Note: the PDK is modified. The flow below ran on ASAP7 with modified .lib files, in which the cells' delays, pin capacitances and power were randomly rescaled. The results are therefore not those of the original ASAP7. The other PDK files (.lef, .gds, wire RC) are unchanged.

## src/rtl/cordic_pkg.sv

```systemverilog
// Shared CORDIC constants: default sizes, binary-angle quadrant offsets,
// the arctangent table and the FSM state encoding.
package cordic_pkg;

  localparam int CORDIC_ITER = 16;
  localparam int CORDIC_W    = 16;

  // Binary angle: 65536 counts per turn
  localparam logic [15:0] ANG_90  = 16'd16384;
  localparam logic [15:0] ANG_180 = 16'd32768;
  localparam logic [15:0] ANG_270 = 16'd49152;

  // atan(2^-i) in binary-angle counts
  localparam logic [15:0] ATAN_TAB [0:15] = '{
    16'd8192, 16'd4836, 16'd2555, 16'd1297, 16'd651, 16'd326, 16'd163, 16'd81,
    16'd41,   16'd20,   16'd10,   16'd5,    16'd3,   16'd1,   16'd1,   16'd0
  };

  localparam logic [1:0] ST_IDLE = 2'd0;
  localparam logic [1:0] ST_ITER = 2'd1;
  localparam logic [1:0] ST_DONE = 2'd2;

endpackage

```

## src/rtl/cordic_atan_rom.sv

```systemverilog
// Combinational arctangent lookup for micro-rotation index idx_i.
module cordic_atan_rom
  import cordic_pkg::*;
(
  input  logic [3:0]  idx_i,
  output logic [15:0] atan_o
);

  always_comb atan_o = ATAN_TAB[idx_i];

endmodule

```

## src/rtl/cordic_atan.sv

```systemverilog
// Iterative vectoring CORDIC: one micro-rotation per clock, producing
// atan2(Y,X) as a binary angle and the gain-scaled vector length.
module cordic_atan
  import cordic_pkg::*;
#(
  parameter int ITER = CORDIC_ITER,
  parameter int W    = CORDIC_W
) (
  input  logic           Clk_i,
  input  logic           Rst_i,
  input  logic [W-1:0]   X_i,
  input  logic [W-1:0]   Y_i,
  input  logic           Start_i,
  output logic [W-1:0]   Angle_o,
  output logic [W+1:0]   Magnitude_o,
  output logic           Busy_o,
  output logic           Done_o
);

  localparam int XW = W + 2;
  localparam int CW = $clog2(ITER + 1);

  logic [1:0]           state_q, state_d;
  logic [CW-1:0]        cnt_q, cnt_d;
  logic signed [XW-1:0] x_q, x_d, y_q, y_d;
  logic [W-1:0]         z_q, z_d;
  logic [W-1:0]         angle_q, angle_d;
  logic [XW-1:0]        mag_q, mag_d;
  logic                 busy_q, busy_d;
  logic                 done_q, done_d;
  logic                 zero_q, zero_d;

  logic [3:0]           rom_idx;
  logic [15:0]          atan_val;
  logic signed [XW-1:0] xe, ye, xs, ys;

  assign rom_idx = 4'(cnt_q);

  cordic_atan_rom u_rom (
    .idx_i  (rom_idx),
    .atan_o (atan_val)
  );

  assign xe = {{2{X_i[W-1]}}, X_i};
  assign ye = {{2{Y_i[W-1]}}, Y_i};
  assign xs = x_q >>> cnt_q;
  assign ys = y_q >>> cnt_q;

  always_comb begin
    state_d = state_q;
    cnt_d   = cnt_q;
    x_d     = x_q;
    y_d     = y_q;
    z_d     = z_q;
    angle_d = angle_q;
    mag_d   = mag_q;
    busy_d  = busy_q;
    done_d  = 1'b0;
    zero_d  = zero_q;
    case (state_q)
      ST_IDLE: begin
        if (Start_i) begin
          state_d = ST_ITER;
          busy_d  = 1'b1;
          cnt_d   = '0;
          zero_d  = (X_i == '0) && (Y_i == '0);
          // Fold left half-plane into |angle| <= 90 deg so the loop converges
          if (!xe[XW-1]) begin
            x_d = xe;
            y_d = ye;
            z_d = '0;
          end else if (!ye[XW-1]) begin
            x_d = ye;
            y_d = -xe;
            z_d = W'(ANG_90);
          end else begin
            x_d = -ye;
            y_d = xe;
            z_d = W'(ANG_270);
          end
        end
      end
      ST_ITER: begin
        if (cnt_q == CW'(ITER)) begin
          state_d = ST_DONE;
          busy_d  = 1'b0;
          done_d  = 1'b1;
          // Zero vector would otherwise report the table sum as its angle
          angle_d = zero_q ? '0 : z_q;
          mag_d   = zero_q ? '0 : XW'(x_q);
        end else begin
          cnt_d = cnt_q + CW'(1);
          if (!y_q[XW-1]) begin
            x_d = x_q + ys;
            y_d = y_q - xs;
            z_d = z_q + W'(atan_val);
          end else begin
            x_d = x_q - ys;
            y_d = y_q + xs;
            z_d = z_q - W'(atan_val);
          end
        end
      end
      ST_DONE: state_d = ST_IDLE;
      default: state_d = ST_IDLE;
    endcase
  end

  always_ff @(posedge Clk_i or negedge Rst_i) begin
    if (!Rst_i) begin
      state_q <= ST_IDLE;
      cnt_q   <= '0;
      x_q     <= '0;
      y_q     <= '0;
      z_q     <= '0;
      angle_q <= '0;
      mag_q   <= '0;
      busy_q  <= 1'b0;
      done_q  <= 1'b0;
      zero_q  <= 1'b0;
    end else begin
      state_q <= state_d;
      cnt_q   <= cnt_d;
      x_q     <= x_d;
      y_q     <= y_d;
      z_q     <= z_d;
      angle_q <= angle_d;
      mag_q   <= mag_d;
      busy_q  <= busy_d;
      done_q  <= done_d;
      zero_q  <= zero_d;
    end
  end

  assign Angle_o     = angle_q;
  assign Magnitude_o = mag_q;
  assign Busy_o      = busy_q;
  assign Done_o      = done_q;

endmodule
```

## config.mk

```make
export PLATFORM = asap7
export DESIGN_NAME = cordic_atan
export DESIGN_NICKNAME = d
export VERILOG_FILES = /design/src/rtl/cordic_pkg.sv /design/src/rtl/cordic_atan_rom.sv /design/src/rtl/cordic_atan.sv
export SDC_FILE = /design/constraint.sdc
export NUM_CORES = 1
export LEC_CHECK = 0
export BUFFER_PORTS_ARGS = -buffer_cell BUFx2_ASAP7_75t_R
export CORE_ASPECT_RATIO = 0.6
export CORE_MARGIN = 1
export CORE_UTILIZATION = 68
export CORNER = TC
export DETAILED_ROUTE_END_ITERATION = 16
export PLACE_DENSITY = 0.9
export SETUP_SLACK_MARGIN = 10.0
export SLEW_MARGIN = 5
export SYNTH_ARGS = -nofsm -noshare
export SYNTH_HDL_FRONTEND = slang
export SYNTH_SLANG_ARGS = --single-unit
export TC_NLDM_LIB_FILES = /design/modified/asap7sc7p5t_AO_RVT_TT_nldm_211120.lib /design/modified/asap7sc7p5t_INVBUF_RVT_TT_nldm_220122.lib /design/modified/asap7sc7p5t_OA_RVT_TT_nldm_211120.lib /design/modified/asap7sc7p5t_SIMPLE_RVT_TT_nldm_211120.lib /design/modified/asap7sc7p5t_SEQ_RVT_TT_nldm_220123.lib
export TNS_END_PERCENT = 1
```

## constraint.sdc

```tcl
# times in ps, capacitances in fF
create_clock -name Clk_i -period 2330 [get_ports Clk_i]
set_clock_uncertainty 10 [all_clocks]
set_input_delay 466 -clock Clk_i [delete_from_list [all_inputs] [get_ports Clk_i]]
set_output_delay 466 -clock Clk_i [all_outputs]
set_load 0.5 [all_outputs]
```

## asap7_excerpts/config.mk

```make
# From asap7/config.mk (excerpt)
# The design's config.mk overrides what is set with ?=.
export DONT_USE_CELLS          = *x1p*_ASAP7* *xp*_ASAP7*
export DONT_USE_CELLS          += SDF* ICG*
export PLACE_DENSITY ?= 0.60
export MIN_ROUTING_LAYER       ?= M2
export MIN_CLK_ROUTING_LAYER   ?= M4
export MAX_ROUTING_LAYER       ?= M7
```

## asap7_excerpts/tech.lef

```lef
# From asap7/lef/asap7_tech_1x_201209.lef (excerpt)
LAYER M2
  TYPE ROUTING ;
  DIRECTION HORIZONTAL ;
  WIDTH 0.018 ;
  PITCH 0.045 0.036 ;
END M2
LAYER M3
  TYPE ROUTING ;
  DIRECTION VERTICAL ;
  PITCH 0.036 ;
  WIDTH 0.018 ;
END M3
LAYER M4
  TYPE ROUTING ;
  DIRECTION HORIZONTAL ;
  PITCH 0.048 ;
  WIDTH 0.024 ;
END M4
LAYER M5
  TYPE ROUTING ;
  DIRECTION VERTICAL ;
  PITCH 0.048 ;
  WIDTH 0.024 ;
END M5
LAYER M6
  TYPE ROUTING ;
  DIRECTION HORIZONTAL ;
  PITCH 0.064 ;
  WIDTH 0.032 ;
END M6
LAYER M7
  TYPE ROUTING ;
  DIRECTION VERTICAL ;
  PITCH 0.064 ;
  WIDTH 0.032 ;
  TYPE ROUTING ;
  DIRECTION VERTICAL ;
END M7
# From asap7/lef/asap7sc7p5t_28_R_1x_220121a.lef (excerpt)
SITE asap7sc7p5t
  CLASS CORE ;
  SIZE 0.054 BY 0.270 ;
END asap7sc7p5t
```

## asap7_excerpts/setRC.tcl

```tcl
# From asap7/setRC.tcl (excerpt)
# kohm/um and fF/um, for estimates until the routed wires are extracted.
set_layer_rc -layer M2 -resistance 4.62311E-02 -capacitance 1.84542E-01
set_layer_rc -layer M3 -resistance 3.63251E-02 -capacitance 1.53955E-01
set_layer_rc -layer M4 -resistance 2.03083E-02 -capacitance 1.89434E-01
set_layer_rc -layer M5 -resistance 1.93005E-02 -capacitance 1.71593E-01
set_layer_rc -layer M6 -resistance 1.18619E-02 -capacitance 1.76146E-01
set_layer_rc -layer M7 -resistance 1.25311E-02 -capacitance 1.47030E-01
set_wire_rc -signal -resistance 3.23151E-02 -capacitance 1.73323E-01
set_wire_rc -clock -resistance 5.13971E-02 -capacitance 1.44549E-01
```

## asap7_excerpts/modified/cells.lib

```liberty
/* modified .lib (not the original values) */
/* An excerpt, not the whole library; the values are the modified ones that the flow read. Cells:
   for some kinds of gate, the type with the most instances after synthesis of run 1. Some cells of
   the worst setup path after layout of run 1 are included. Some of that path's arcs have their
   delay table, with only the index points near the path's slews and loads. Where several tables fit
   an arc's edges, the slowest sets its delay; tables that set no delay on this path are left out.
   Further tables are examples, with their first few index points only. Units and nominal
   conditions, the same in each file, are given once. Everything else is left out. */
/* /design/modified/asap7sc7p5t_AO_RVT_TT_nldm_211120.lib (modified) */
library (asap7sc7p5t_AO_RVT_TT_nldm_211120) {
  delay_model : table_lookup;
  capacitive_load_unit (1,ff);
  leakage_power_unit : "1pW";
  time_unit : "1ps";
  voltage_unit : "1V";
  nom_voltage : 0.7;
  lu_table_template (delay_template_7x7_x1) {
    variable_1 : input_net_transition;
    variable_2 : total_output_net_capacitance;
  }
  cell (AO21x1_ASAP7_75t_R) {
    area : 0.08748;
    leakage_power () {
      value : 112.84;
    }
    pin (Y) {
      direction : output;
      function : "(A1 * A2) + (B)";
    }
    pin (A1) {
      direction : input;
      capacitance : 0.389217;
      rise_capacitance : 0.389217;
      fall_capacitance : 0.383235;
    }
    pin (A2) {
      direction : input;
      capacitance : 0.399014;
      rise_capacitance : 0.399014;
      fall_capacitance : 0.398727;
    }
    pin (B) {
      direction : input;
      capacitance : 0.399516;
      rise_capacitance : 0.395157;
      fall_capacitance : 0.399516;
    }
  }
  cell (AO32x1_ASAP7_75t_R) {
    area : 0.11664;
    pin (Y) {
      direction : output;
      function : "(A1 * A2 * A3) + (B1 * B2)";
      timing () {
        related_pin : "A3";
        timing_sense : positive_unate;
        timing_type : combinational;
        when : "(A1 * A2 * B1 * !B2)";
        cell_fall (delay_template_7x7_x1) {
          index_1 ("20, 40");
          index_2 ("0.72, 1.44, 2.88");
          values ( \
            "47.4883, 52.3139, 60.3666", \
            "54.7147, 59.5435, 67.5914" \
          );
        }
      }
    }
    pin (A1) {
      direction : input;
      capacitance : 0.351679;
      rise_capacitance : 0.348958;
      fall_capacitance : 0.351679;
    }
    pin (A2) {
      direction : input;
      capacitance : 0.29181;
      rise_capacitance : 0.29181;
      fall_capacitance : 0.289227;
    }
    pin (A3) {
      direction : input;
      capacitance : 0.325729;
      rise_capacitance : 0.325729;
      fall_capacitance : 0.322736;
    }
    pin (B1) {
      direction : input;
      capacitance : 0.310136;
      rise_capacitance : 0.310136;
      fall_capacitance : 0.310126;
    }
    pin (B2) {
      direction : input;
      capacitance : 0.280793;
      rise_capacitance : 0.280793;
      fall_capacitance : 0.276832;
    }
  }
}
/* /design/modified/asap7sc7p5t_INVBUF_RVT_TT_nldm_220122.lib (modified) */
library (asap7sc7p5t_INVBUF_RVT_TT_nldm_211120) {
  lu_table_template (delay_template_7x7_x1) {
    variable_1 : input_net_transition;
    variable_2 : total_output_net_capacitance;
  }
  power_lut_template (power_template_7x7_x1) {
    variable_1 : input_transition_time;
    variable_2 : total_output_net_capacitance;
  }
  cell (BUFx2_ASAP7_75t_R) {
    area : 0.0729;
    leakage_power () {
      value : 135.062;
    }
    pin (Y) {
      direction : output;
      function : "A";
      internal_power () {
        related_pin : "A";
        rise_power (power_template_7x7_x1) {
          index_1 ("5, 10");
          index_2 ("1.44, 2.88");
          values ( \
            "0.239834, 0.251304", \
            "0.234804, 0.245321" \
          );
        }
      }
    }
    pin (A) {
      direction : input;
      capacitance : 0.411395;
      rise_capacitance : 0.411395;
      fall_capacitance : 0.411357;
    }
  }
  cell (BUFx3_ASAP7_75t_R) {
    area : 0.08748;
    pin (Y) {
      direction : output;
      function : "A";
      timing () {
        related_pin : "A";
        timing_sense : positive_unate;
        timing_type : combinational;
        cell_rise (delay_template_7x7_x1) {
          index_1 ("20, 40");
          index_2 ("23.04, 46.08, 92.16");
          values ( \
            "53.6373, 86.3176, 151.532", \
            "59.4692, 91.9935, 157.241" \
          );
        }
      }
    }
    pin (A) {
      direction : input;
      capacitance : 0.484784;
      rise_capacitance : 0.484784;
      fall_capacitance : 0.484766;
    }
  }
  cell (INVx1_ASAP7_75t_R) {
    area : 0.04374;
    leakage_power () {
      value : 29.1605;
    }
    pin (Y) {
      direction : output;
      function : "!A";
    }
    pin (A) {
      direction : input;
      capacitance : 0.60133;
      rise_capacitance : 0.60133;
      fall_capacitance : 0.601058;
    }
  }
  cell (INVx2_ASAP7_75t_R) {
    area : 0.05832;
    pin (Y) {
      direction : output;
      function : "!A";
      timing () {
        related_pin : "A";
        timing_sense : negative_unate;
        timing_type : combinational;
        cell_fall (delay_template_7x7_x1) {
          index_1 ("160, 320");
          index_2 ("23.04, 46.08, 92.16");
          values ( \
            "184.337, 269.909, 419.706", \
            "249.495, 366.797, 537.983" \
          );
        }
      }
    }
    pin (A) {
      direction : input;
      capacitance : 1.15703;
      rise_capacitance : 1.15703;
      fall_capacitance : 1.15586;
    }
  }
}
/* /design/modified/asap7sc7p5t_OA_RVT_TT_nldm_211120.lib (modified) */
library (asap7sc7p5t_OA_RVT_TT_nldm_211120) {
  lu_table_template (delay_template_7x7_x1) {
    variable_1 : input_net_transition;
    variable_2 : total_output_net_capacitance;
  }
  cell (OA211x2_ASAP7_75t_R) {
    area : 0.11664;
    leakage_power () {
      value : 147.355;
    }
    pin (Y) {
      direction : output;
      function : "(A1 * B * C) + (A2 * B * C)";
      timing () {
        related_pin : "C";
        timing_sense : positive_unate;
        timing_type : combinational;
        when : "(A1 * A2 * B)";
        cell_fall (delay_template_7x7_x1) {
          index_1 ("160, 320");
          index_2 ("1.44, 2.88, 5.76");
          values ( \
            "111.584, 117.513, 126.672", \
            "152.762, 159.817, 169.982" \
          );
        }
      }
    }
    pin (A1) {
      direction : input;
      capacitance : 0.366069;
      rise_capacitance : 0.362342;
      fall_capacitance : 0.366069;
    }
    pin (A2) {
      direction : input;
      capacitance : 0.387681;
      rise_capacitance : 0.387488;
      fall_capacitance : 0.387681;
    }
    pin (B) {
      direction : input;
      capacitance : 0.295359;
      rise_capacitance : 0.295359;
      fall_capacitance : 0.290662;
    }
    pin (C) {
      direction : input;
      capacitance : 0.303341;
      rise_capacitance : 0.303341;
      fall_capacitance : 0.296892;
    }
  }
}
/* /design/modified/asap7sc7p5t_SIMPLE_RVT_TT_nldm_211120.lib (modified) */
library (asap7sc7p5t_SIMPLE_RVT_TT_nldm_211120) {
  lu_table_template (delay_template_7x7_x1) {
    variable_1 : input_net_transition;
    variable_2 : total_output_net_capacitance;
  }
  power_lut_template (power_template_7x7_x1) {
    variable_1 : input_transition_time;
    variable_2 : total_output_net_capacitance;
  }
  cell (AND3x1_ASAP7_75t_R) {
    area : 0.08748;
    leakage_power () {
      value : 66.5016;
    }
    pin (Y) {
      direction : output;
      function : "(A * B * C)";
      timing () {
        related_pin : "A";
        timing_sense : positive_unate;
        timing_type : combinational;
        cell_rise (delay_template_7x7_x1) {
          index_1 ("5, 10");
          index_2 ("0.72, 1.44, 2.88");
          values ( \
            "40.959, 48.0321, 60.1284", \
            "43.3821, 50.5437, 62.501" \
          );
        }
      }
    }
    pin (A) {
      direction : input;
      capacitance : 0.448214;
      rise_capacitance : 0.447718;
      fall_capacitance : 0.448214;
    }
    pin (B) {
      direction : input;
      capacitance : 0.420291;
      rise_capacitance : 0.420291;
      fall_capacitance : 0.411237;
    }
    pin (C) {
      direction : input;
      capacitance : 0.41974;
      rise_capacitance : 0.41974;
      fall_capacitance : 0.409851;
    }
  }
  cell (MAJx2_ASAP7_75t_R) {
    area : 0.13122;
    leakage_power () {
      value : 224.171;
    }
    pin (Y) {
      direction : output;
      function : "(A * B) + (A * C) + (B * C)";
      timing () {
        related_pin : "A";
        timing_sense : positive_unate;
        timing_type : combinational;
        cell_rise (delay_template_7x7_x1) {
          index_1 ("5, 10");
          index_2 ("1.44, 2.88, 5.76");
          values ( \
            "23.333, 27.4733, 34.5033", \
            "24.9213, 29.0534, 36.0831" \
          );
        }
      }
    }
    pin (A) {
      direction : input;
      capacitance : 0.555785;
      rise_capacitance : 0.555446;
      fall_capacitance : 0.555785;
    }
    pin (B) {
      direction : input;
      capacitance : 1.04877;
      rise_capacitance : 1.04046;
      fall_capacitance : 1.04877;
    }
    pin (C) {
      direction : input;
      capacitance : 0.891879;
      rise_capacitance : 0.891879;
      fall_capacitance : 0.891106;
    }
  }
  cell (NAND2x1_ASAP7_75t_R) {
    area : 0.08748;
    leakage_power () {
      value : 54.7413;
    }
    pin (Y) {
      direction : output;
      function : "(!A) + (!B)";
      timing () {
        related_pin : "A";
        timing_sense : negative_unate;
        timing_type : combinational;
        cell_rise (delay_template_7x7_x1) {
          index_1 ("5, 10");
          index_2 ("0.72, 1.44");
          values ( \
            "15.2543, 19.6117", \
            "17.776, 22.2764" \
          );
        }
      }
    }
    pin (A) {
      direction : input;
      capacitance : 0.712932;
      rise_capacitance : 0.712932;
      fall_capacitance : 0.686859;
    }
    pin (B) {
      direction : input;
      capacitance : 0.713038;
      rise_capacitance : 0.711967;
      fall_capacitance : 0.713038;
    }
  }
  cell (NOR2x1_ASAP7_75t_R) {
    area : 0.08748;
    leakage_power () {
      value : 45.9552;
    }
    pin (Y) {
      direction : output;
      function : "(!A * !B)";
      timing () {
        related_pin : "A";
        timing_sense : negative_unate;
        timing_type : combinational;
        cell_rise (delay_template_7x7_x1) {
          index_1 ("5, 10");
          index_2 ("0.72, 1.44");
          values ( \
            "11.3003, 14.7164", \
            "13.1311, 16.5741" \
          );
        }
      }
    }
    pin (A) {
      direction : input;
      capacitance : 0.86117;
      rise_capacitance : 0.828819;
      fall_capacitance : 0.86117;
    }
    pin (B) {
      direction : input;
      capacitance : 0.874775;
      rise_capacitance : 0.874775;
      fall_capacitance : 0.872651;
    }
  }
  cell (OR3x1_ASAP7_75t_R) {
    area : 0.08748;
    leakage_power () {
      value : 55.3204;
    }
    pin (Y) {
      direction : output;
      function : "(A) + (B) + (C)";
    }
    pin (A) {
      direction : input;
      capacitance : 0.431802;
      rise_capacitance : 0.431802;
      fall_capacitance : 0.430271;
    }
    pin (B) {
      direction : input;
      capacitance : 0.403735;
      rise_capacitance : 0.395472;
      fall_capacitance : 0.403735;
    }
    pin (C) {
      direction : input;
      capacitance : 0.403944;
      rise_capacitance : 0.39491;
      fall_capacitance : 0.403944;
    }
  }
  cell (OR4x1_ASAP7_75t_R) {
    area : 0.10206;
    pin (Y) {
      direction : output;
      function : "(A) + (B) + (C) + (D)";
      timing () {
        related_pin : "B";
        timing_sense : positive_unate;
        timing_type : combinational;
        cell_fall (delay_template_7x7_x1) {
          index_1 ("80, 160, 320");
          index_2 ("1.44, 2.88");
          values ( \
            "79.4193, 89.5246", \
            "96.3233, 106.834", \
            "123.155, 134.268" \
          );
        }
      }
    }
    pin (A) {
      direction : input;
      capacitance : 0.435208;
      rise_capacitance : 0.435208;
      fall_capacitance : 0.432524;
    }
    pin (B) {
      direction : input;
      capacitance : 0.402854;
      rise_capacitance : 0.394984;
      fall_capacitance : 0.402854;
    }
    pin (C) {
      direction : input;
      capacitance : 0.399877;
      rise_capacitance : 0.392031;
      fall_capacitance : 0.399877;
    }
    pin (D) {
      direction : input;
      capacitance : 0.414079;
      rise_capacitance : 0.404998;
      fall_capacitance : 0.414079;
    }
  }
  cell (TIEHIx1_ASAP7_75t_R) {
    area : 0.04374;
    leakage_power () {
      value : 0.57871;
    }
    pin (H) {
      direction : output;
      function : "1";
    }
  }
  cell (XNOR2x1_ASAP7_75t_R) {
    area : 0.17496;
    pin (Y) {
      direction : output;
      function : "(A * B) + (!A * !B)";
      timing () {
        related_pin : "B";
        timing_sense : positive_unate;
        timing_type : combinational;
        when : "A";
        cell_fall (delay_template_7x7_x1) {
          index_1 ("20, 40");
          index_2 ("1.44, 2.88");
          values ( \
            "36.9273, 43.4641", \
            "45.5187, 52.1897" \
          );
        }
      }
    }
    pin (A) {
      direction : input;
      capacitance : 1.20045;
      rise_capacitance : 1.17422;
      fall_capacitance : 1.20045;
    }
    pin (B) {
      direction : input;
      capacitance : 1.19792;
      rise_capacitance : 1.1893;
      fall_capacitance : 1.19792;
    }
  }
  cell (XNOR2x2_ASAP7_75t_R) {
    area : 0.16038;
    leakage_power () {
      value : 236.537;
    }
    pin (Y) {
      direction : output;
      function : "(A * B) + (!A * !B)";
      internal_power () {
        related_pin : "B";
        when : "!A";
        rise_power (power_template_7x7_x1) {
          index_1 ("5, 10, 20");
          index_2 ("1.44, 2.88, 5.76");
          values ( \
            "0.793299, 0.805997, 0.818474", \
            "0.786886, 0.799057, 0.811077", \
            "0.777441, 0.789612, 0.802316" \
          );
        }
      }
    }
    pin (A) {
      direction : input;
      capacitance : 0.768397;
      rise_capacitance : 0.76503;
      fall_capacitance : 0.768397;
    }
    pin (B) {
      direction : input;
      capacitance : 0.742875;
      rise_capacitance : 0.742875;
      fall_capacitance : 0.660258;
    }
  }
}
/* /design/modified/asap7sc7p5t_SEQ_RVT_TT_nldm_220123.lib (modified) */
library (asap7sc7p5t_SEQ_RVT_TT_nldm_220123) {
  lu_table_template (delay_template_7x7) {
    variable_1 : input_net_transition;
    variable_2 : total_output_net_capacitance;
  }
  power_lut_template (passive_power_template_7x1) {
    variable_1 : input_transition_time;
  }
  cell (DFFASRHQNx1_ASAP7_75t_R) {
    area : 0.37908;
    leakage_power () {
      value : 178.904;
    }
    pin (QN) {
      direction : output;
      function : "IQN";
      timing () {
        related_pin : "CLK";
        timing_sense : non_unate;
        timing_type : rising_edge;
        cell_rise (delay_template_7x7) {
          index_1 ("20, 40");
          index_2 ("0.72, 1.44");
          values ( \
            "113.296, 123.752", \
            "124.51, 134.934" \
          );
        }
      }
    }
    pin (CLK) {
      direction : input;
      capacitance : 0.370319;
      rise_capacitance : 0.370319;
      fall_capacitance : 0.368877;
      internal_power () {
        when : "(!D * !RESETN * !SETN * !QN)";
        rise_power (passive_power_template_7x1) {
          index_1 ("5, 10");
          values ( \
            "0.234972, 0.232415" \
          );
        }
      }
    }
    pin (D) {
      direction : input;
      capacitance : 0.449343;
      rise_capacitance : 0.449343;
      fall_capacitance : 0.447004;
    }
    pin (RESETN) {
      direction : input;
      capacitance : 0.591832;
      rise_capacitance : 0.591832;
      fall_capacitance : 0.589859;
    }
    pin (SETN) {
      direction : input;
      capacitance : 0.86356;
      rise_capacitance : 0.861792;
      fall_capacitance : 0.86356;
    }
    ff (IQN,IQNN) {
      clear : "!SETN";
      clocked_on : "CLK";
      next_state : "!D";
      preset : "!RESETN";
    }
  }
}
```

# results with the modified .lib
# == The excerpt's cells in the synthesized netlist of run 1 ==
# synth_cells_by_type
cell_type,count,area_um2
BUFx2,179,13.049
AO21x1,142,12.422
INVx1,117,5.118
OA211x2,106,12.364
NAND2x1,104,9.098
DFFASRHQNx1,96,36.392
OR3x1,95,8.311
XNOR2x2,84,13.472
AND3x1,84,7.348
MAJx2,34,4.461
NOR2x1,34,2.974
OR4x1,25,2.552
AO32x1,16,1.866
BUFx3,10,0.875
XNOR2x1,6,1.050
INVx2,4,0.233
TIEHIx1,1,0.044
types not in the excerpt (27),479,59.020
total,1616,190.648

# == Cell delays on the worst setup path of the routed design of run 1 ==
# With extracted wires. A load is pins plus wire; the timer also models wire resistance, so a delay can differ from the table's value at that load.
# layout_launch
path_type,register -> register
launch_clock_arrival_ps,60.3
# layout_arcs
cell_type,arc,edge_in_out,wire_delay_in_ps,input_transition_ps,fanout,load_fF,arc_delay_ps,out_arrival_ps
DFFASRHQNx1,CLK->QN,rise->rise,0.0,21.6,1,0.63,112.8,173.1
BUFx3,A->Y,rise->rise,0.0,35.5,75,46.49,80.0,253.2
INVx2,A->Y,rise->fall,7.4,167.9,40,23.60,185.3,445.9
OA211x2,C->Y,fall->fall,11.1,238.9,2,1.01,129.9,587.0
OR3x1,C->Y,fall->fall,0.1,27.2,3,1.93,56.4,643.5
AO32x1,A3->Y,fall->fall,0.1,33.6,2,1.22,55.7,699.3
OR5x1,E->Y,fall->fall,0.0,24.4,8,4.53,100.0,799.4
OR3x1,B->Y,fall->fall,0.4,66.7,10,8.23,99.9,899.7
OR4x1,B->Y,fall->fall,3.1,98.3,3,2.45,90.2,993.1
XNOR2x2,B->Y,fall->fall,0.4,41.9,1,0.79,48.7,1042.2
AOI22x1,B1->Y,fall->rise,0.1,14.7,3,2.48,30.9,1073.2
XNOR2x2,B->Y,rise->fall,0.3,62.5,4,2.53,70.6,1144.0
OR5x1,B->Y,fall->fall,0.2,26.1,1,0.55,64.7,1208.9
OA211x2,A2->Y,fall->fall,0.0,21.5,1,1.52,47.1,1256.1
XNOR2x1,B->Y,fall->fall,0.2,20.1,2,1.50,37.2,1293.5
OR3x1,C->Y,fall->fall,0.2,25.1,1,1.17,50.8,1344.4
OAI21x1,B->Y,fall->rise,0.1,25.7,1,0.57,13.5,1358.1
# layout_capture
arrival_ps,1358.1
required_time_ps,2337.6
path_slack_ps,979.5

# results with the modified .lib
==> results of run 1 <==
==> worst max-delay path by stage <==
stage                        start  cells past startpoint      end  slack (ps)
after global routing      cnt_q[0]                     16  x_q[16]         956
after CTS                 cnt_q[0]                     16  x_q[16]        1013
after detailed placement  cnt_q[0]                     16  x_q[17]        1021
after floorplan             X_i[2]                     13  y_q[11]        1270
after global placement    cnt_q[0]                     16  x_q[17]        1042
final                     cnt_q[0]                     16  x_q[16]         979
==> worst max-delay path: stages (launching register included) <==
cell and delay, ps:
DFFASRHQNx1 113, BUFx3 80, INVx2 185, OA211x2 130, OR3x1 56, AO32x1 56
OR5x1 100, OR3x1 100, OR4x1 90, XNOR2x2 49, AOI22x1 31, XNOR2x2 71
OR5x1 65, OA211x2 47, XNOR2x1 37, OR3x1 51, OAI21x1 14
==> cell type report <==
type | instances | area (um2)
Clock buffer | 12 | 2.566
Clock inverter | 4 | 0.3937
Fill cell | 1353 | 80.57
Inverter | 122 | 5.497
Multi-Input combinational cell | 1204 | 134.3
Sequential cell | 96 | 36.39
Tap cell | 94 | 2.741
Tie cell | 96 | 4.199
Timing Repair Buffer | 87 | 6.721
==> through the flow <==
step,setup WS (ps),hold slack (ps),util,area (um2),instances
finish,979.5,96.33,0.7053,192.9,1715
global route,955.9,99.05,0.7053,192.9,1715
floorplan,1270,92.23,-,194.8,1711
global placement,1042,95.59,0.6945,189.9,1699
CTS,1013,97.50,0.7053,192.9,1715
detailed placement,1021,97.39,0.6945,189.9,1699
==> cells in the mapped netlist (all sizes together) (18+ instances only) <==
| cell type | count |
|---|---|
| OR4 | 25 |
| DFFASRHQN | 96 |
| XNOR2 | 90 |
| AO21 | 142 |
| OAI21 | 51 |
| BUF | 193 |
| AOI21 | 23 |
| OA211 | 106 |
| INV | 122 |
| OR3 | 95 |
| OA31 | 18 |
| OR2 | 62 |
| NOR2 | 34 |
| AND3 | 84 |
| AND2 | 66 |
| NAND2 | 104 |
| OA21 | 94 |
| MAJ | 34 |
==> routing by layer <==
metal	vias to the layer above	GRT usage	wire [um]
M3	1863	0.2886	2120
M4	145	0.09905	1123
M5	18	0.02032	85
M2	8345	0.3943	1557
M6	0	0.005323	24
M1	5596	-	-
M7	-	0	0
==> flip-flops by register name, indices dropped and copies added (netlist names) <==
register,cells
Busy_o,1
Done_o,1
Magnitude_o,18
state_q,2
x_q,18
cnt_q,5
z_q,16
y_q,18
zero_q,1
Angle_o,16
==> logic make-up after synthesis <==
| group | after synthesis | synth area share |
|---|---|---|
| AO/OA/AOI/OAI | 539 | 0.3334 |
| XOR/XNOR | 106 | 0.08963 |
| adder cells (fa/ha/maj) | 39 | 0.02875 |
| buffers and inverters | 315 | 0.1042 |
| flip-flops | 96 | 0.1909 |
| other | 1 | 0.0002294 |
| AND/OR/NAND/NOR | 520 | 0.2528 |
==> out/qor.yml, run 1 <==
run_status:
  status: "completed"
hold_path:
  hold_class: "flip-flop to flip-flop"
  hold_start: "Angle_o[1]"
  holdPathEnd: "Angle_o[1]"
  hold_depth: 1
floorplanning:
  core-area_um2: 273.4
  dieArea_um2: 353.5
  initial_core_util: 0.6973
  die_w_um: 23.62
  io_pins: 71
  num_rows: 47
  die_h_um: 14.97
logic_synthesis:
  synth_top_cell_area_share: 0.1909
  syn_inst: 1616
  synth_ff_type: "DFFASRHQNx1"
  synthesis.area_um2: 190.6
  avgSynthCellArea_um2: 0.1180
  synthArstFlopShare: 1.000
  ys_seq_elements: 96
  synth_area_leaders: "DFFASRHQNx1 (19%), XNOR2x2 (7.1%), BUFx2 (6.8%)"
  synth_seq_area_share: 0.1909
  ys.warnings.count: 1
  synth_area_leader_cell: "DFFASRHQNx1"
  synth_cell_type_count: 44
grt:
  grt_pass1_vias: 13566
  grt_pass1_wl_um: 7380
  groute.usage.overall: 0.1635
  grt_overflow: 0
  grt_max_degree: 106
setup_path:
  r2r_start: "cnt_q[0]"
  start_kind: "flip-flop"
  arrival_ps: 1358
  r2r_setup_slack_ps: 979
  r2r-end: "x_q[16]"
  crit_fanout: 75
  endpoint_kind: "flip-flop"
  worst-r2r-cell-count: 16
  worstPathRequired_ps: 2338
  crit_type: "flip-flop to flip-flop"
cts:
  htree_levels: 3
  cts_buffers: 9
  clk_pin_slew_worst_paths_ps: 22
  cts_tree: "built"
  worstSkewPairLatency_ps: 62
  postCtsSetupBuffers: 0
  clock_sinks: 96
  ctsHoldBuffers: 0
  cts_buffer_depth: 2
  post_cts_resized: 0
  clk_root_buffer_cell: "BUFx8"
sta:
  slew_headroom: 0.1668
  setup-tns-final_ps: 0
  min_period_ps: 1351
  fmax_mhz: 740.4
  slew_violations: 0
  finalHoldViolCount: 0
  worst_slew_pin_slew_ps: 266.6
  fin_crit_sh: 0.5796
  setup_viol: 0
  rsz0062_at_grt: "false"
detailed_routing:
  drt-initial-drc-count: 691
  wl_per_cell_um: 2.864
  antenna_left: 0
  drc: 0
  vias: 15967
  postRouteWirelength_um: 4911
  drt_pass1_iterations: 4
  viasPerCell: 9.310
final_layout:
  area_growth_pct: 1.155
  mostFrequentLayoutCells: "AO21x1 (142), INVx1 (113), OA211x2 (106)"
  drive_gt1_frac: 0.3868
  finalNetCount: 1656
  layout_commonest_cell: "AO21x1"
  antenna_cells: 0
placed_design:
  gp_congestion: 0.6962
  port-buffer-count: 70
  hpwl_um: 3646
run:
  drv_cap: 0
Power of run 1 is left out: the tool's default activity adds up to more than one toggle a clock period on the data nets, which glitch-free logic cannot reach.
==> run 2: changes to the inputs <==
--- a/config.mk
+++ b/config.mk
@@ -8,10 +8,10 @@
 export BUFFER_PORTS_ARGS = -buffer_cell BUFx2_ASAP7_75t_R
 export CORE_ASPECT_RATIO = 0.6
 export CORE_MARGIN = 1
-export CORE_UTILIZATION = 68
+export CORE_UTILIZATION = 63
 export CORNER = TC
 export DETAILED_ROUTE_END_ITERATION = 16
-export PLACE_DENSITY = 0.9
+export PLACE_DENSITY = 0.85
 export SETUP_SLACK_MARGIN = 10.0
 export SLEW_MARGIN = 5
 export SYNTH_ARGS = -nofsm -noshare
==> constraint.sdc (replaced) <==
# times in ps, capacitances in fF
create_clock -name Clk_i -period 1310 [get_ports Clk_i]
set_clock_uncertainty 10 [all_clocks]
set_input_delay 262 -clock Clk_i [delete_from_list [all_inputs] [get_ports Clk_i]]
set_output_delay 262 -clock Clk_i [all_outputs]
set_load 0.5 [all_outputs]
# results with the modified .lib
==> run 2 against run 1 <==
- core utilization fell by 5.2 points
- die area grew 7.0%
- via count rose by 0.88%
- worst setup slack got worse by 840 ps
- critical path depth unchanged
- final area is 0.40% higher
- first-iteration DRC count down 13%
- hold slack lost 0.18 ps
- final cell count grew 0.87%
- non-clock buffer count increased by 11
- critical path type unchanged
- critical endpoint unchanged
- highest routed layer unchanged
==> out/qor.yml, run 2 (same netlist as run 1, synthesis figures left out) <==
sta:
  fin_crit_sh: 0.8960  # +0.3163
  rsz0062_at_grt: "false"
  finalHoldViolCount: 0  # unchanged
  slew_violations: 0  # unchanged
  setup-tns-final_ps: 0  # unchanged
  fmax_mhz: 852.0  # +15%
  worst_slew_pin_slew_ps: 235.0  # -31.62 ps
  setup_viol: 0  # unchanged
  slew_headroom: 0.2656  # +0.09882
  min_period_ps: 1174  # -176.8 ps
  setup_slack_ps: 136.3  # -843.2 ps
setup_path:
  crit_fanout: 74  # -1.3%
  cp.buffers_inverters: 1  # -1
  endpoint_kind: "flip-flop"
  cp_cell_sequence: "BUFx3, AND4x1, NAND2x1, OA21x2, AO32x1, OR5x1, OR3x1, OR4x1, XNOR2x2, AOI22x1, XNOR2x2, OR5x1, OA211x2, XNOR2x1, OR3x1, OAI21x1"
  r2r_setup_slack_ps: 136  # -843 ps
  start_kind: "flip-flop"
  arrival_ps: 1184  # -174 ps
  critPathLaunch: "cnt_q[0]"
  r2r-end: "x_q[16]"
  slowest_delay_ps: 128  # -57 ps
  critPathTopFamily: "simple AND/OR/NAND/NOR gates"
  worst-r2r-cell-count: 16  # unchanged
  crit_slowest_cell: "DFFASRHQNx1"
  crit_type: "flip-flop to flip-flop"
  worstPathRequired_ps: 1320  # -1017 ps
  crit_end: "x_q[16]"
  cp.depth: 16  # unchanged
  r2r_start: "cnt_q[0]"
grt:
  use_m4: 0.1030  # +0.003933
  grtUsagem3: 0.2718  # -0.01678
  m2_usage: 0.3870  # -0.007255
  grt_pass1_wl_um: 7559  # +2.4%
  grt_max_degree: 82  # -23%
  top_usage_layer: "M2"
  grt_overflow: 0  # unchanged
  groute.usage.overall: 0.1581  # -0.005364
  grt_pass1_vias: 13652  # +0.63%
final_layout:
  regArea_um2: 36.39  # unchanged
  fillers: 1521  # +12%
  antenna_cells: 0  # unchanged
  finalNetCount: 1667  # +0.66%
  area_growth_pct: 1.560
  drive_gt1_frac: 0.3909  # +0.004133
  finish.instance_area_um2: 193.6  # +0.40%
  layout_commonest_cell: "AO21x1"
  multi_input_area_um2: 134.3  # unchanged
  mostFrequentLayoutCells: "AO21x1 (142), INVx1 (113), OA211x2 (106)"
floorplanning:
  num_rows: 49  # +4.3%
  dieArea_um2: 378.4  # +7.0%
  core-area_um2: 296.5  # +8.4%
  io_pins: 71  # unchanged
  die_h_um: 15.47  # +3.4%
  initial_core_util: 0.6430  # -0.05424
  die_w_um: 24.46  # +3.6%
detailed_routing:
  viasPerCell: 9.311  # about the same
  drc: 0  # unchanged
  postRouteWirelength_um: 5019  # +2.2%
  drt_pass1_iterations: 4  # unchanged
  drt-initial-drc-count: 598  # -13%
  antenna_left: 0  # unchanged
  wl_per_cell_um: 2.901  # +1.3%
  vias: 16108  # +0.88%
run_status:
  status: "completed"
hold_path:
  hold_start: "Magnitude_o[0]"
  hold_class: "flip-flop to flip-flop"
cts:
  clk_root_buffer_cell: "BUFx8"
  clk_pin_slew_worst_paths_ps: 21  # about the same
  ctsHoldBuffers: 0  # unchanged
  postCtsSetupBuffers: 0  # unchanged
  cts_tree: "built"
  htree_levels: 3  # unchanged
  post_cts_resized: 0  # unchanged
  cts_buffers: 9  # unchanged
  cts_buffer_depth: 2  # unchanged
  worstSkewPairLatency_ps: 62  # about the same
  clock_sinks: 96  # unchanged
placed_design:
  port-buffer-count: 70  # unchanged
  gp_congestion: 0.6672  # -4.2%
  pre_cts_ws_ps: 179.2  # -842.2 ps
  hpwl_um: 3766  # +3.3%
  dpl_cell_area_um2: 191.1  # +0.63%
run:
  drv_cap: 0  # unchanged
-- run 2: worst min-delay path by stage --
stage                     endpoint  cells past startpoint  slack [ps]
floorplan           Magnitude_o[5]                      1          92
global placement            zero_q                      1          95
detailed placement     Angle_o[15]                      1          97
CTS                    Angle_o[15]                      1          96
global route        Magnitude_o[0]                      1          99
finish              Magnitude_o[0]                      1          96
-- run 2: layout make-up --
type | instances | share of cell area
sequential | 96 | 0.1880
tie | 96 | 0.02169
multi-input combinational | 1204 | 0.6938
timing repair buffer | 98 | 0.04029
inverter | 122 | 0.02839
tap | 98 | 0.01476
clock buffer | 10 | 0.01039
clock inverter | 6 | 0.002711
-- run 2: stage by stage --
stage                     std cells  hold slack, ps    util
after floorplan                1711           92.23       -
after global placement         1714           94.86  0.6445
after detailed placement       1714           97.04  0.6445
after CTS                      1730           96.12  0.6531
after global routing           1730           99.34  0.6531
final                          1730           96.15  0.6531
-- run 2: routing by layer --
layer / vias to the layer above / part of all wire / wire (um)
M4: 144 / 0.23 / 1158
M2: 8479 / 0.32 / 1616
M3: 1847 / 0.42 / 2130
M1: 5618 / - / -
M5: 20 / 0.018 / 90
M6: 0 / 0.0048 / 24
M7: - / 0 / 0
-- run 2: worst reg2reg max path: stages, from the launching register on --
cell	delay [ps]
DFFASRHQNx1	128
BUFx3	85
AND4x1	139
NAND2x1	19
OA21x2	37
AO32x1	49
OR5x1	100
OR3x1	104
OR4x1	96
XNOR2x2	49
AOI22x1	30
XNOR2x2	73
OR5x1	67
OA211x2	47
XNOR2x1	36
OR3x1	50
OAI21x1	13
Power of run 2 is left out for the same reason.
==> run 3: changes to the inputs <==
--- a/config.mk
+++ b/config.mk
@@ -5,12 +5,12 @@
 export SDC_FILE = /design/constraint.sdc
 export NUM_CORES = 1
 export LEC_CHECK = 0
-export BUFFER_PORTS_ARGS = -buffer_cell BUFx2_ASAP7_75t_R
 export CORE_ASPECT_RATIO = 0.6
 export CORE_MARGIN = 1
-export CORE_UTILIZATION = 63
+export CORE_UTILIZATION = 65
 export CORNER = TC
 export DETAILED_ROUTE_END_ITERATION = 16
+export DONT_BUFFER_PORTS = 1
 export PLACE_DENSITY = 0.85
 export SETUP_SLACK_MARGIN = 10.0
 export SLEW_MARGIN = 5
# results with the modified .lib
==> run 3 against run 2 <==
- first-iteration DRC count down 0.67%
- routed wire length up 0.50%
- global-route usage up 0.36 points
- final cell count down 4.3%
- worst setup slack better by 15 ps
- hold slack worse by 2.5 ps
- count of clock-buffer cells in the layout unchanged
- sequential share of layout area up 0.54 points
- final area down 2.8%
- fmax up 1.3%
- non-clock buffer count down 73
==> out/qor.yml, run 3 (same netlist as run 1, synthesis figures left out) <==
run_status:
  status: "completed"
cts:
  ctsHoldBuffers: 0  # unchanged
  cts_buffers: 9  # unchanged
  postCtsSetupBuffers: 0  # unchanged
  clock_sinks: 96  # unchanged
  cts_tree: "built"
  htree_levels: 3  # unchanged
  worstSkewPairLatency_ps: 63  # about the same
  clk_root_buffer_cell: "BUFx8"
  cts_buffer_depth: 2  # unchanged
  clk_pin_slew_worst_paths_ps: 22  # about the same
  post_cts_resized: 0  # unchanged
setup_path:
  slowest_delay_ps: 128  # about the same
  start_kind: "flip-flop"
  crit_slowest_cell: "DFFASRHQNx1"
  cp_cell_sequence: "BUFx3, AND4x1, NAND2x1, OA21x2, AO32x1, OR5x1, OR3x1, OR4x1, XNOR2x2, AOI22x1, XNOR2x2, OR2x2, OR3x1, OA211x2, OR4x1, NAND3x1"
  crit_type: "flip-flop to flip-flop"
  arrival_ps: 1174  # -10 ps
  r2r-end: "x_q[17]"
  r2r_start: "cnt_q[0]"
  r2r_setup_slack_ps: 151  # +15 ps
  critPathLaunch: "cnt_q[0]"
  endpoint_kind: "flip-flop"
  crit_end: "x_q[17]"
  worstPathRequired_ps: 1324  # +4 ps
  worst-r2r-cell-count: 16  # unchanged
  crit_fanout: 74  # unchanged
final_layout:
  drive_gt1_frac: 0.3624  # -0.02852
  finish.instance_area_um2: 188.2  # -2.8%
  finalNetCount: 1594  # -4.4%
  layout_commonest_cell: "AO21x1"
  mostFrequentLayoutCells: "AO21x1 (142), INVx1 (113), OA211x2 (106)"
  area_growth_pct: -1.292
  instances_no_fill: 1655  # -4.3%
  antenna_cells: 0  # unchanged
detailed_routing:
  wl_m2_um: 1596  # -1.2%
  viasPerCell: 9.577  # +2.9%
  antenna_left: 0  # unchanged
  drt_pass1_iterations: 4  # unchanged
  drt-initial-drc-count: 594  # -0.67%
  wl_per_cell_um: 3.048  # +5.1%
  dr_wl_m3_um: 2076  # -2.5%
  vias: 15850  # -1.6%
  wl_m4_um: 1270  # +9.7%
  postRouteWirelength_um: 5044  # +0.50%
  drc: 0  # unchanged
placed_design:
  hpwl_um: 3778  # +0.31%
  gp_congestion: 0.6903  # +3.5%
  dp_cells: 1639  # -4.4%
  dpl_cell_area_um2: 185.6  # -2.8%
  port-buffer-count: 0  # -100%
sta:
  fin_hold_ws_ps: 93.64  # -2.505 ps
  finalHoldViolCount: 0  # unchanged
  slew_headroom: 0.2663  # +0.0007050
  slew_violations: 0  # unchanged
  fin_crit_sh: 0.8848  # -0.01121
  worst_slew_pin_slew_ps: 234.8  # -0.2258 ps
  rsz0062_at_grt: "false"
  fmax_mhz: 862.8  # +1.3%
  min_period_ps: 1159  # -14.68 ps
  setup_viol: 0  # unchanged
  setup-tns-final_ps: 0  # unchanged
floorplanning:
  num_rows: 48  # -2.0%
  core-area_um2: 285.5  # -3.7%
  initial_core_util: 0.6677  # +0.02466
  io_pins: 71  # unchanged
  die_w_um: 24.11  # -1.4%
  dieArea_um2: 368.0  # -2.8%
  die_h_um: 15.27  # -1.4%
grt:
  groute.usage.overall: 0.1617  # +0.003556
  grt_overflow: 0  # unchanged
  grt_pass1_wl_um: 7422  # -1.8%
  grt_pass1_vias: 13074  # -4.2%
  grt_max_degree: 97  # +18%
run:
  drv_cap: 0  # unchanged
hold_path:
  hold_class: "flip-flop to flip-flop"
run 3: cell type report:
type                       count  area (um2)
tie                           96       4.199
clock buffer                  10       1.691
inverter                     122       5.497
clock inverter                 6      0.8456
timing repair buffer          25       2.420
multi-input combinational   1204       134.3
sequential                    96       36.39
fill                        1426       97.35
tap                           96       2.799
run 3: how the worst min path moves through the flow:
stage / from / to / slack, ps / depth (start not counted)
3_3_place_gp: Angle_o[15] / Angle_o[15] / 95 / 1
2_1_floorplan: Magnitude_o[5] / Magnitude_o[5] / 92 / 1
3_5_place_dp: Angle_o[15] / Angle_o[15] / 95 / 1
5_1_grt: Angle_o[15] / Angle_o[15] / 96 / 1
4_1_cts: Angle_o[15] / Angle_o[15] / 94 / 1
6_report: Angle_o[15] / Angle_o[15] / 94 / 1
run 3: metrics by stage:
step,utilization,setup slack (ps)
final,0.6591,151.0
after global routing,0.6591,131.3
after CTS,0.6591,177.2
after detailed placement,0.6502,181.3
after global placement,0.6502,194.3
after floorplan,-,337.3
run 3: critical path: cells and delay by family (launching register included):
kind / cells / cell delay, ps
and+or+nand+nor: 9 / 603
AOI/OAI and AO/OA: 4 / 160
DFF: 1 / 128
xor gates and xnor gates: 2 / 118
buffers and inverters: 1 / 92
run 3: per-layer routing:
layer,part of all wire,track usage,vias to the layer above
M1,-,-,5470
M2,0.32,0.3936,8344
M3,0.41,0.2718,1896
M4,0.25,0.1148,122
M5,0.017,0.01732,18
M6,0.0028,0,0
M7,0,0,-
Power of run 3 is left out for the same reason.
